`src/rtl/softmax_sequencer_if.sv`:
```
// Handshake and data bus between the softmax sequencer and its datapath/consumer.
// Latency: none (wires only).
// Backpressure: out_valid/out_ready on the result vector; start is sampled only when idle.
interface softmax_sequencer_if #(
  parameter int DATA_WIDTH = 32,
  parameter int NUM        = 10
);
  logic                      start;
  logic [NUM*DATA_WIDTH-1:0] in_data;
  logic                      busy;
  logic                      exp_reset;
  logic [DATA_WIDTH-1:0]     exp_operand;
  logic [DATA_WIDTH-1:0]     exp_result;
  logic                      acc_clear;
  logic [DATA_WIDTH-1:0]     acc_operand;
  logic [DATA_WIDTH-1:0]     acc_sum;
  logic                      div_start;
  logic [NUM*DATA_WIDTH-1:0] div_numer;
  logic [DATA_WIDTH-1:0]     div_denom;
  logic [NUM-1:0]            div_done;
  logic [NUM*DATA_WIDTH-1:0] div_result;
  logic                      out_valid;
  logic                      out_ready;
  logic [NUM*DATA_WIDTH-1:0] out_data;
  logic                      err;

  // Sequencer side.
  modport slave (
    input  start, in_data, exp_result, acc_sum, div_done, div_result, out_ready,
    output busy, exp_reset, exp_operand, acc_clear, acc_operand,
           div_start, div_numer, div_denom, out_valid, out_data, err
  );

  // Controller / datapath / consumer side.
  modport master (
    output start, in_data, exp_result, acc_sum, div_done, div_result, out_ready,
    input  busy, exp_reset, exp_operand, acc_clear, acc_operand,
           div_start, div_numer, div_denom, out_valid, out_data, err
  );
endinterface

```
`src/rtl/softmax_sequencer.sv`:
```
// Softmax sequencer: shares one exponent unit over NUM lanes, feeds the accumulator, launches dividers, returns the vector.
// Latency: NUM*(EXP_LAT+2)+ACC_LAT+1 cycles to div_start, then last div_done + 1 to out_valid (or DIV_TIMEOUT wait cycles).
// Backpressure: result held in OUT until out_ready; start is ignored (not queued) while busy.
module softmax_sequencer #(
  parameter int DATA_WIDTH  = 32,
  parameter int NUM         = 10,
  parameter int EXP_LAT     = 10,
  parameter int ACC_LAT     = 1,
  parameter int DIV_TIMEOUT = 64
) (
  input  logic                 clk,
  input  logic                 reset,
  softmax_sequencer_if.slave   bus
);

  localparam int LW   = (NUM > 1) ? $clog2(NUM) : 1;
  localparam int M1   = (EXP_LAT > DIV_TIMEOUT) ? EXP_LAT : DIV_TIMEOUT;
  localparam int M2   = (ACC_LAT > NUM) ? ACC_LAT : NUM;
  localparam int CMAX = (M1 > M2) ? M1 : M2;
  localparam int CW   = $clog2(CMAX + 1);

  localparam logic [LW-1:0] LAST_LANE = LW'(NUM - 1);
  localparam logic [LW-1:0] LANE_ONE  = LW'(1);
  localparam logic [CW-1:0] CNT_ONE   = CW'(1);
  localparam logic [CW-1:0] EXP_LAT_C = CW'(EXP_LAT);
  localparam logic [CW-1:0] ACC_LAT_C = CW'(ACC_LAT);
  localparam logic [CW-1:0] TMO_C     = CW'(DIV_TIMEOUT);

  typedef enum logic [2:0] {
    S_IDLE, S_EXP_LOAD, S_EXP_RUN, S_ACC, S_ACC_SETTLE, S_DIV_START, S_DIV_WAIT, S_OUT
  } state_t;

  state_t                             state_q;
  logic [LW-1:0]                      lane_q;
  logic [CW-1:0]                      cnt_q;
  logic [NUM-1:0]                     mask_q;
  logic [NUM-1:0]                     mask_d;
  logic [LW-1:0]                      lane_inc;
  logic [NUM-1:0][DATA_WIDTH-1:0]     in_q;
  logic [NUM-1:0][DATA_WIDTH-1:0]     buf_q;
  logic [NUM-1:0][DATA_WIDTH-1:0]     out_data_q;
  logic                               busy_q;
  logic                               exp_reset_q;
  logic [DATA_WIDTH-1:0]              exp_operand_q;
  logic                               acc_clear_q;
  logic [DATA_WIDTH-1:0]              acc_operand_q;
  logic                               div_start_q;
  logic [DATA_WIDTH-1:0]              div_denom_q;
  logic                               out_valid_q;
  logic                               err_q;

  assign lane_inc = lane_q + LANE_ONE;

  // Completion mask including the lanes reporting done in the current cycle.
  always_comb begin
    mask_d = mask_q | bus.div_done;
  end

  // Sequencing FSM; every output is registered and set on entry to the state that owns it.
  always_ff @(posedge clk) begin
    if (reset) begin
      state_q       <= S_IDLE;
      lane_q        <= '0;
      cnt_q         <= '0;
      mask_q        <= '0;
      in_q          <= '0;
      buf_q         <= '0;
      out_data_q    <= '0;
      busy_q        <= 1'b0;
      exp_reset_q   <= 1'b1;
      exp_operand_q <= '0;
      acc_clear_q   <= 1'b1;
      acc_operand_q <= '0;
      div_start_q   <= 1'b0;
      div_denom_q   <= '0;
      out_valid_q   <= 1'b0;
      err_q         <= 1'b0;
    end else begin
      div_start_q <= 1'b0;
      case (state_q)
        S_IDLE: begin
          if (bus.start) begin
            in_q          <= bus.in_data;
            lane_q        <= '0;
            busy_q        <= 1'b1;
            exp_reset_q   <= 1'b1;
            exp_operand_q <= bus.in_data[DATA_WIDTH-1:0];
            state_q       <= S_EXP_LOAD;
          end
        end
        S_EXP_LOAD: begin
          exp_reset_q <= 1'b0;
          cnt_q       <= CNT_ONE;
          state_q     <= S_EXP_RUN;
        end
        S_EXP_RUN: begin
          if (cnt_q == EXP_LAT_C) begin
            buf_q[lane_q] <= bus.exp_result;
            exp_reset_q   <= 1'b1;
            if (lane_q == LAST_LANE) begin
              // Lane 0 was captured long ago, so the first operand is ready now.
              lane_q        <= '0;
              acc_clear_q   <= 1'b0;
              acc_operand_q <= buf_q[0];
              state_q       <= S_ACC;
            end else begin
              lane_q        <= lane_inc;
              exp_operand_q <= in_q[lane_inc];
              state_q       <= S_EXP_LOAD;
            end
          end else begin
            cnt_q <= cnt_q + CNT_ONE;
          end
        end
        S_ACC: begin
          if (lane_q == LAST_LANE) begin
            acc_operand_q <= '0;
            if (ACC_LAT == 0) begin
              div_denom_q <= bus.acc_sum;
              div_start_q <= 1'b1;
              acc_clear_q <= 1'b1;
              mask_q      <= '0;
              out_data_q  <= '0;
              state_q     <= S_DIV_START;
            end else begin
              cnt_q   <= CNT_ONE;
              state_q <= S_ACC_SETTLE;
            end
          end else begin
            lane_q        <= lane_inc;
            acc_operand_q <= buf_q[lane_inc];
          end
        end
        S_ACC_SETTLE: begin
          if (cnt_q == ACC_LAT_C) begin
            div_denom_q <= bus.acc_sum;
            div_start_q <= 1'b1;
            acc_clear_q <= 1'b1;
            mask_q      <= '0;
            out_data_q  <= '0;
            state_q     <= S_DIV_START;
          end else begin
            cnt_q <= cnt_q + CNT_ONE;
          end
        end
        S_DIV_START: begin
          // div_done seen here may be stale from a previous pass, so it is ignored.
          cnt_q   <= CNT_ONE;
          state_q <= S_DIV_WAIT;
        end
        S_DIV_WAIT: begin
          for (int i = 0; i < NUM; i++) begin
            if (bus.div_done[i] && !mask_q[i]) begin
              out_data_q[i] <= bus.div_result[i*DATA_WIDTH +: DATA_WIDTH];
            end
          end
          mask_q <= mask_d;
          if (&mask_d) begin
            out_valid_q <= 1'b1;
            err_q       <= 1'b0;
            state_q     <= S_OUT;
          end else if (cnt_q == TMO_C) begin
            // Lanes that never finished keep the zero written at DIV_START.
            out_valid_q <= 1'b1;
            err_q       <= 1'b1;
            state_q     <= S_OUT;
          end else begin
            cnt_q <= cnt_q + CNT_ONE;
          end
        end
        S_OUT: begin
          if (bus.out_ready) begin
            out_valid_q <= 1'b0;
            err_q       <= 1'b0;
            busy_q      <= 1'b0;
            state_q     <= S_IDLE;
          end
        end
        default: state_q <= S_IDLE;
      endcase
    end
  end

  assign bus.busy        = busy_q;
  assign bus.exp_reset   = exp_reset_q;
  assign bus.exp_operand = exp_operand_q;
  assign bus.acc_clear   = acc_clear_q;
  assign bus.acc_operand = acc_operand_q;
  assign bus.div_start   = div_start_q;
  assign bus.div_numer   = buf_q;
  assign bus.div_denom   = div_denom_q;
  assign bus.out_valid   = out_valid_q;
  assign bus.out_data    = out_data_q;
  assign bus.err         = err_q;

endmodule

```
`src/flat_wrapper.sv`:
```
// flat-port wrapper written by rule: the top's interface ports become plain ports
module softmax_sequencer_flat 
#(
  parameter int DATA_WIDTH  = 32,
  parameter int NUM         = 10,
  parameter int EXP_LAT     = 10,
  parameter int ACC_LAT     = 1,
  parameter int DIV_TIMEOUT = 64
)
  (clk, reset, bus_start, bus_in_data, bus_exp_result, bus_acc_sum, bus_div_done, bus_div_result, bus_out_ready, bus_busy, bus_exp_reset, bus_exp_operand, bus_acc_clear, bus_acc_operand, bus_div_start, bus_div_numer, bus_div_denom, bus_out_valid, bus_out_data, bus_err);
  softmax_sequencer_if #(.DATA_WIDTH(DATA_WIDTH), .NUM(NUM)) bus_i ();
  input  logic clk;
  input  logic reset;
  input wire logic [$bits(bus_i.start)-1:0] bus_start;
  input wire logic [$bits(bus_i.in_data)-1:0] bus_in_data;
  input wire logic [$bits(bus_i.exp_result)-1:0] bus_exp_result;
  input wire logic [$bits(bus_i.acc_sum)-1:0] bus_acc_sum;
  input wire logic [$bits(bus_i.div_done)-1:0] bus_div_done;
  input wire logic [$bits(bus_i.div_result)-1:0] bus_div_result;
  input wire logic [$bits(bus_i.out_ready)-1:0] bus_out_ready;
  output wire logic [$bits(bus_i.busy)-1:0] bus_busy;
  output wire logic [$bits(bus_i.exp_reset)-1:0] bus_exp_reset;
  output wire logic [$bits(bus_i.exp_operand)-1:0] bus_exp_operand;
  output wire logic [$bits(bus_i.acc_clear)-1:0] bus_acc_clear;
  output wire logic [$bits(bus_i.acc_operand)-1:0] bus_acc_operand;
  output wire logic [$bits(bus_i.div_start)-1:0] bus_div_start;
  output wire logic [$bits(bus_i.div_numer)-1:0] bus_div_numer;
  output wire logic [$bits(bus_i.div_denom)-1:0] bus_div_denom;
  output wire logic [$bits(bus_i.out_valid)-1:0] bus_out_valid;
  output wire logic [$bits(bus_i.out_data)-1:0] bus_out_data;
  output wire logic [$bits(bus_i.err)-1:0] bus_err;
  assign bus_i.start = bus_start;
  assign bus_i.in_data = bus_in_data;
  assign bus_i.exp_result = bus_exp_result;
  assign bus_i.acc_sum = bus_acc_sum;
  assign bus_i.div_done = bus_div_done;
  assign bus_i.div_result = bus_div_result;
  assign bus_i.out_ready = bus_out_ready;
  assign bus_busy = bus_i.busy;
  assign bus_exp_reset = bus_i.exp_reset;
  assign bus_exp_operand = bus_i.exp_operand;
  assign bus_acc_clear = bus_i.acc_clear;
  assign bus_acc_operand = bus_i.acc_operand;
  assign bus_div_start = bus_i.div_start;
  assign bus_div_numer = bus_i.div_numer;
  assign bus_div_denom = bus_i.div_denom;
  assign bus_out_valid = bus_i.out_valid;
  assign bus_out_data = bus_i.out_data;
  assign bus_err = bus_i.err;
  softmax_sequencer #(.DATA_WIDTH(DATA_WIDTH), .NUM(NUM), .EXP_LAT(EXP_LAT), .ACC_LAT(ACC_LAT), .DIV_TIMEOUT(DIV_TIMEOUT)) u_core (.clk(clk), .reset(reset), .bus(bus_i));
endmodule
```
`config.mk`:
```
export PLATFORM = asap7
export DESIGN_NAME = softmax_sequencer_flat
export DESIGN_NICKNAME = d
export VERILOG_FILES = /design/src/rtl/softmax_sequencer_if.sv /design/src/rtl/softmax_sequencer.sv /design/src/flat_wrapper.sv
export SDC_FILE = /design/constraint.sdc
export NUM_CORES = 2
export LEC_CHECK = 0
export ABC_AREA = 0
export BUFFER_PORTS_ARGS = -buffer_cell BUFx2_ASAP7_75t_R
export CAP_MARGIN = 20
export CELL_PAD_IN_SITES_DETAIL_PLACEMENT = 2
export CELL_PAD_IN_SITES_GLOBAL_PLACEMENT = 2
export CORE_ASPECT_RATIO = 0.9
export CORE_MARGIN = 1.5
export CORE_UTILIZATION = 30
export CORNER = WC
export DETAILED_ROUTE_END_ITERATION = 10
export GPL_ROUTABILITY_DRIVEN = 0
export PLACE_DENSITY = 0.76
export SYNTH_ARGS = -nofsm -noshare
export SYNTH_HDL_FRONTEND = slang
export SYNTH_SLANG_ARGS = --single-unit
```
`constraint.sdc`:
```
# times in ps, capacitances in fF
create_clock -name clk -period 840 [get_ports clk]
set_input_delay 168 -clock clk [delete_from_list [all_inputs] [get_ports clk]]
set_output_delay 168 -clock clk [all_outputs]
set_load 0.5 [all_outputs]
```
== Yosys cells after proc, flatten, opt, wreduce, memory -nomap -nowiden ==
Index checks and enable logic that the tools add are counted.

* Register bits after elaboration: 1086
* Input port bits: 718
* Word-level logic and storage cells: 205

* Reduce and logical (&&, ||, !) cells: 57
* Mux-type cells: 64
* Add/subtract/negate cells: 2
* Bitwise gates (word level): 2
* Eq/ne operators: 34
* Magnitude comparators: 3

{| class="wikitable"
|+ Operators by type and width
! cell !! count
|-
| 320-bit case mux with 2 select lines || 1
|-
| 32-bit 2-to-1 mux || 19
|-
| 320-bit bitwise mux || 1
|-
| 320-bit 2-to-1 mux || 1
|-
| 32-bit binary-select mux with 4-bit select || 2
|-
| 32-bit demux with 4-bit select || 1
|-
| 32-bit case mux with 2 select lines || 2
|-
| 3-bit AND reduction || 14
|-
| 7-bit 2-to-1 mux || 5
|-
| 7-bit case mux with 5 select lines || 1
|-
| 2-bit by 1-bit != test with 1-bit output, second input constant || 14
|-
| 3-bit case mux with 8 select lines || 1
|-
| 3-bit 2-to-1 mux || 7
|-
| 10-bit case mux with 2 select lines || 1
|-
| 4-bit 2-to-1 mux || 4
|-
| 2-bit != test, second input constant || 8
|-
| 3-bit equality test, second input constant || 4
|-
| 4-bit case mux with 3 select lines || 1
|-
| 4-bit AND reduction || 3
|-
| 6-bit AND reduction || 2
|-
| 2-bit nonzero test || 6
|-
| 1-bit logical AND || 11
|-
| 1-bit logical NOT || 10
|-
| 4-bit by 5-bit less-than comparator with 1-bit output, second input constant || 2
|-
| other kinds (23) || 41
|}

== Depth between registers and ports, before layout ==
* Depth after elaboration: 6
* Gate-level depth with buffers: 10
* Mapped depth without buffers: 6

== Least setup slack after synthesis ==
OpenSTA, ideal clock, no wires.

* Path kind: input to register
* From: in reset
* To: reg u_core.acc_operand_q[23] (netlist: u_core.bus.acc_operand[23])
* Data required time: 811.7 ps
* Stages: 7
* Slack: 332.7 ps
* Library setup time: 28.3 ps
* Arrival time: 479.0 ps
* Cells stage by stage: BUFx2 > INVx1 > BUFx2 > BUFx2 > BUFx2 > BUFx2 > OA21x2

{| class="wikitable"
|+ RTL lines
! item !! line !! RTL
|-
| from (decl) || flat_wrapper.sv:13 || <nowiki>input logic reset;</nowiki>
|-
| to (signal assigned) || softmax_sequencer.sv:104 || <nowiki>acc_operand_q <= buf_q[0];</nowiki>
|-
| to (signal assigned) || softmax_sequencer.sv:131 || <nowiki>acc_operand_q <= buf_q[lane_inc];</nowiki>
|-
| to (decl) || softmax_sequencer.sv:46 || <nowiki>logic [DATA_WIDTH-1:0] acc_operand_q;</nowiki>
|}

No word-level cell between the ends.

== Worst setup path in the final report ==
* From: reg u_core.lane_q[1]
* To: reg u_core.exp_operand_q[23] (netlist: u_core.bus.exp_operand[23])

* Longest elaborated chain between the ends: 6
* Elaborated cells on any way between the ends: 9
* Classes of those cells: add/sub: 1; eq/ne: 2; mux: 5; reduce/logical: 1

{| class="wikitable"
|+ RTL lines
! item !! line !! RTL
|-
| from (decl) || softmax_sequencer.sv:34 || <nowiki>logic [LW-1:0] lane_q;</nowiki>
|-
| from (signal assigned) || softmax_sequencer.sv:107 || <nowiki>lane_q <= lane_inc;</nowiki>
|-
| from (signal assigned) || softmax_sequencer.sv:130 || <nowiki>lane_q <= lane_inc;</nowiki>
|-
| 4-bit by 1-bit adder with 4-bit output || softmax_sequencer.sv:52 || <nowiki>assign lane_inc = lane_q + LANE_ONE;</nowiki>
|-
| 32-bit binary-select mux with 4-bit select || softmax_sequencer.sv:108 || <nowiki>exp_operand_q <= in_q[lane_inc];</nowiki>
|-
| 32-bit 2-to-1 mux (not written as such) || softmax_sequencer.sv:108 ||
|-
| 32-bit 2-to-1 mux || softmax_sequencer.sv:100 || <nowiki>if (lane_q == LAST_LANE) begin</nowiki>
|-
| 32-bit 2-to-1 mux || softmax_sequencer.sv:97 || <nowiki>if (cnt_q == EXP_LAT_C) begin</nowiki>
|-
| 32-bit case mux with 2 select lines || softmax_sequencer.sv:80 || <nowiki>case (state_q)</nowiki>
|-
| to (signal assigned) || softmax_sequencer.sv:87 || <nowiki>exp_operand_q <= bus.in_data[DATA_WIDTH-1:0];</nowiki>
|-
| to (signal assigned) || softmax_sequencer.sv:108 ||
|-
| to (decl) || softmax_sequencer.sv:44 || <nowiki>logic [DATA_WIDTH-1:0] exp_operand_q;</nowiki>
|}

Parallel ways exist; a longest one is shown, timed or not. The select of a mux whose other input is x is not followed.
A chain may end at the register's enable or synchronous reset.

==> results.toml <==
[status]
run_status = "finished, final reports clean"

[logic_synthesis]
asyncSetResetFlopFracSynth_pct = 0
postSynthAreaPerCell_um2 = 0.119
dominantRegCellSynth = "DFFHQNx1"
synth_cell_type_count = 37
netlist_instances = 6755
synthesis.nets = 7473
part_of_the_yosys_area_used_for_sequential_elements_pct = 39.3
post_synth_instance_area_um2 = 805
synth-warning-count = 1
synth.ff_latch_count = 1086

[final_layout]
instances_no_fill = 7770
final_net_count = 7894
n_antenna_cell = 0
fin_util_pct = 33.1
final_layout_size_suffix_gt1_share_pct = 42.8
layout-area-overhead-vs-synth_pct = 9.79

[sta]
setup_ws_ps = 158
rsz0062_at_grt = "false"
worst_slew_margin_relative_to_its_limit_pct = 7.79
setup_total_negative_slack_ps = 0
max_freq_mhz = 1470
tightest_slew_ps = 295
final.setup_skew_ps = 12.8
finalHoldViolations = 0
fin_crit_sh_pct = 81.2
final-max-slew-violation-count = 0
timing.final.setup_violations = 0
fin_crit_ps = 682

[floorplan]
floorplan.rows = 181
chipHeight_um = 52.2
chipWidth_um = 57.6
floorplan.die_area_um2 = 3000
floorplan.io_pins = 1460
initial_utilization_pct = 30.2
fp.coreArea_um2 = 2670

[worst_setup_path]
timing.rr.start = "u_core.lane_q[1]"
timing.critical_path.arrival_ps = 787
crit_fanout = 65
worstReg2RegEnd = "u_core.bus.exp_operand[23]"
worst_ep_required_time_ps = 945
worst-r2r-setup-slack_ps = 158
endpoint_kind = "flop"
r2r.worst_path.cells = 7
timing.critical_path.from_type = "flop"
critical_path_class = "reg2reg"

[placement]
dpl.hpwl_um = 24500
port_buffers = 1459
worst_setup_slack_after_placement_ps = 159
post-place-cells = 7650

[hold_path]
min-delay-path-class = "in2reg"
hold_path_startpoint = "bus_in_data[13]"
holdPathStages = 3
min_to = "u_core.bus.exp_operand[13]"

[power]
power_density_nw_per_um2 = 4300
clock_power_share_pct = 33.1
fraction_of_power_consumed_by_combinational_cells_pct = 26.1
power.internal_w = 0.00270
power.share.switching_pct = 28.8
power.static_leakage_nw = 13100
p_switching_w = 0.00110
power.ir.vdd_worst_v = 0.00226
power.share.sequential_pct = 40.8

[cts]
cts.repair.resized = 0
cts_buffers = 69
insertion_delay_ps = 142
root_buffer = "BUFx16f"
htree_levels = 3
clockBufferDepth = 3
cts_tree = "done"
cts_setup_buffers = 0
cts.clk_slew.worst_paths_ps = 23
cts_hold_buf = 0
cts.sinks = 1086

[drt]
detailedRoute.firstPassIterationCount = 6
drtIter0Drc = 1351
count_of_vias_placed_by_the_detailed_router = 64000
drt-m2-wl_um = 11300
drcViolationCount = 0
wl_m3_um = 15200
drt-wirelength-per-cell_um = 4.16
dr_wl_m4_um = 4010
vias_per_cell = 8.23
detail_route.wirelength_um = 32300
final_antenna_net_count = 0

[job]
max_cap_violations = 0

[global_routing]
globalRouteOverflowTotal = 0
first_global_vias = 57900
grt_start_max_net_pins = 106
grt_pass1_wl_um = 43500
global_route_usage_over_all_layers_pct = 12.3
-- metrics by stage --
step / total power, W / hold slack, ps / instance area [um2]
3_5_place_dp: 0.00258 / 101 / 845
5_1_grt: 0.00391 / 61.8 / 884
3_3_place_gp: 0.00257 / 100 / 845
6_report: 0.00380 / 74.3 / 884
2_1_floorplan: 0.00249 / 98.7 / 805
4_1_cts: 0.00381 / 48.6 / 884
-- Yosys cell counts, types with 5 or more instances --
cell         n  area [um2]
BUFx6f      15        2.19
DFFHQNx1  1086         317
OAI22x1     70        10.2
NOR2x1     389        34.0
OA211x2    962         112
BUFx3      258        22.6
OR3x1      137        12.0
AO32x1      43        5.02
INVx1      897        39.2
BUFx2      950        69.3
OR2x2        7       0.612
BUFx12f      7        1.84
AO21x1     341        29.8
AND3x1     408        35.7
AND2x2      12        1.05
OA21x2     369        37.7
AOI211x1    32        5.60
BUFx4f       7       0.816
NAND2x1    722        63.2
AOI21x1      5       0.583
-- per-layer routing --
metal  vias up  part of all wire, %  track usage, %
M1       22600                    -               -
M5          22                  5.8            4.06
M7           -                    0               0
M2       36200                   35            24.6
M6           0                0.043               0
M4         995                   12            6.45
M3        4215                   47            24.9
-- flip-flops by register name, indices dropped and copies added (netlist names) --
register,cells
u_core.in_q,320
u_core.cnt_q,7
u_core.state_q,3
u_core.bus.div_numer,320
u_core.lane_q,4
u_core.bus.div_start,1
u_core.bus.err,1
u_core.bus.acc_operand,32
u_core.bus.div_denom,32
u_core.bus.out_valid,1
u_core.bus.exp_operand,32
u_core.mask_q,10
u_core.bus.out_data,320
u_core.bus.acc_clear,1
u_core.bus.exp_reset,1
u_core.bus.busy,1
-- critical path, stage by stage, from the launching register on --
cell and delay (ps):
DFFHQNx3 116, BUFx6f 71, OR3x1 70, XNOR2x2 118
BUFx5 102, AND3x1 69, OAI22x1 25, AOI211x1 27
-- cells by family after synthesis --
logic type	Yosys count	share of synthesized area, %
compound gates	1830	25.1
buf+inv	2137	16.9
xor+xnor	4	0.0797
simple gates	1698	18.6
flops	1086	39.3
-- cell type report --
cell class | instances | area (um2)
Clock inverter | 20 | 2.97
Multi-Input combinational cell | 3532 | 353
Fill cell | 15200 | 1780
Timing Repair Buffer | 1590 | 120
Sequential cell | 1086 | 317
Tap cell | 545 | 15.9
Clock buffer | 100 | 36.5
Inverter | 897 | 39.3
-- layout by cell type, fill, tap and decap left out, types with 3 or more instances in the layout --
master,n
AOI211x1,32
OAI21x1,4
BUFx6f,31
XNOR2x2,4
OA21x2,369
AO32x1,41
OA211x2,962
BUFx5,31
AND2x2,12
AO21x2,10
OR3x1,137
BUFx10,4
AO21x1,331
BUFx2,1510
CKINVDCx12,3
BUFx4f,9
OR5x1,4
INVx3,11
NOR2x1,389
OR2x2,7
AND3x1,408
AOI21x1,5
NAND2x2,5
AND4x1,4
OAI22x1,70
NAND2x1,721
BUFx3,26
DFFHQNx3,4
INVx1,894
BUFx24,77
DFFHQNx1,1082
OR4x1,4
-- worst max-delay path by stage --
| stage | from | endpoint | slack (ps) | cells past startpoint |
|---|---|---|---|---|
| 2_1_floorplan | reset | u_core.bus.acc_operand[23] | 333 | 7 |
| 3_3_place_gp | u_core.state_q[0] | u_core.in_q[258] | 165 | 6 |
| 3_5_place_dp | u_core.state_q[2] | u_core.in_q[267] | 159 | 6 |
| 4_1_cts | u_core.lane_q[1] | u_core.bus.exp_operand[23] | 162 | 7 |
| 5_1_grt | u_core.state_q[2] | u_core.in_q[267] | 128 | 6 |
| 6_report | u_core.lane_q[1] | u_core.bus.exp_operand[23] | 158 | 7 |
-- power groups by stage --
stage / combinational (W) / clock (W) / sequential (W)
4_1_cts: 0.000995 / 0.00127 / 0.00155
3_3_place_gp: 0.000979 / 0 / 0.00159
6_report: 0.000993 / 0.00126 / 0.00155
3_5_place_dp: 0.000989 / 0 / 0.00159
5_1_grt: 0.00104 / 0.00130 / 0.00156
2_1_floorplan: 0.000916 / 0 / 0.00158
Power figures use the tool's default switching activity.
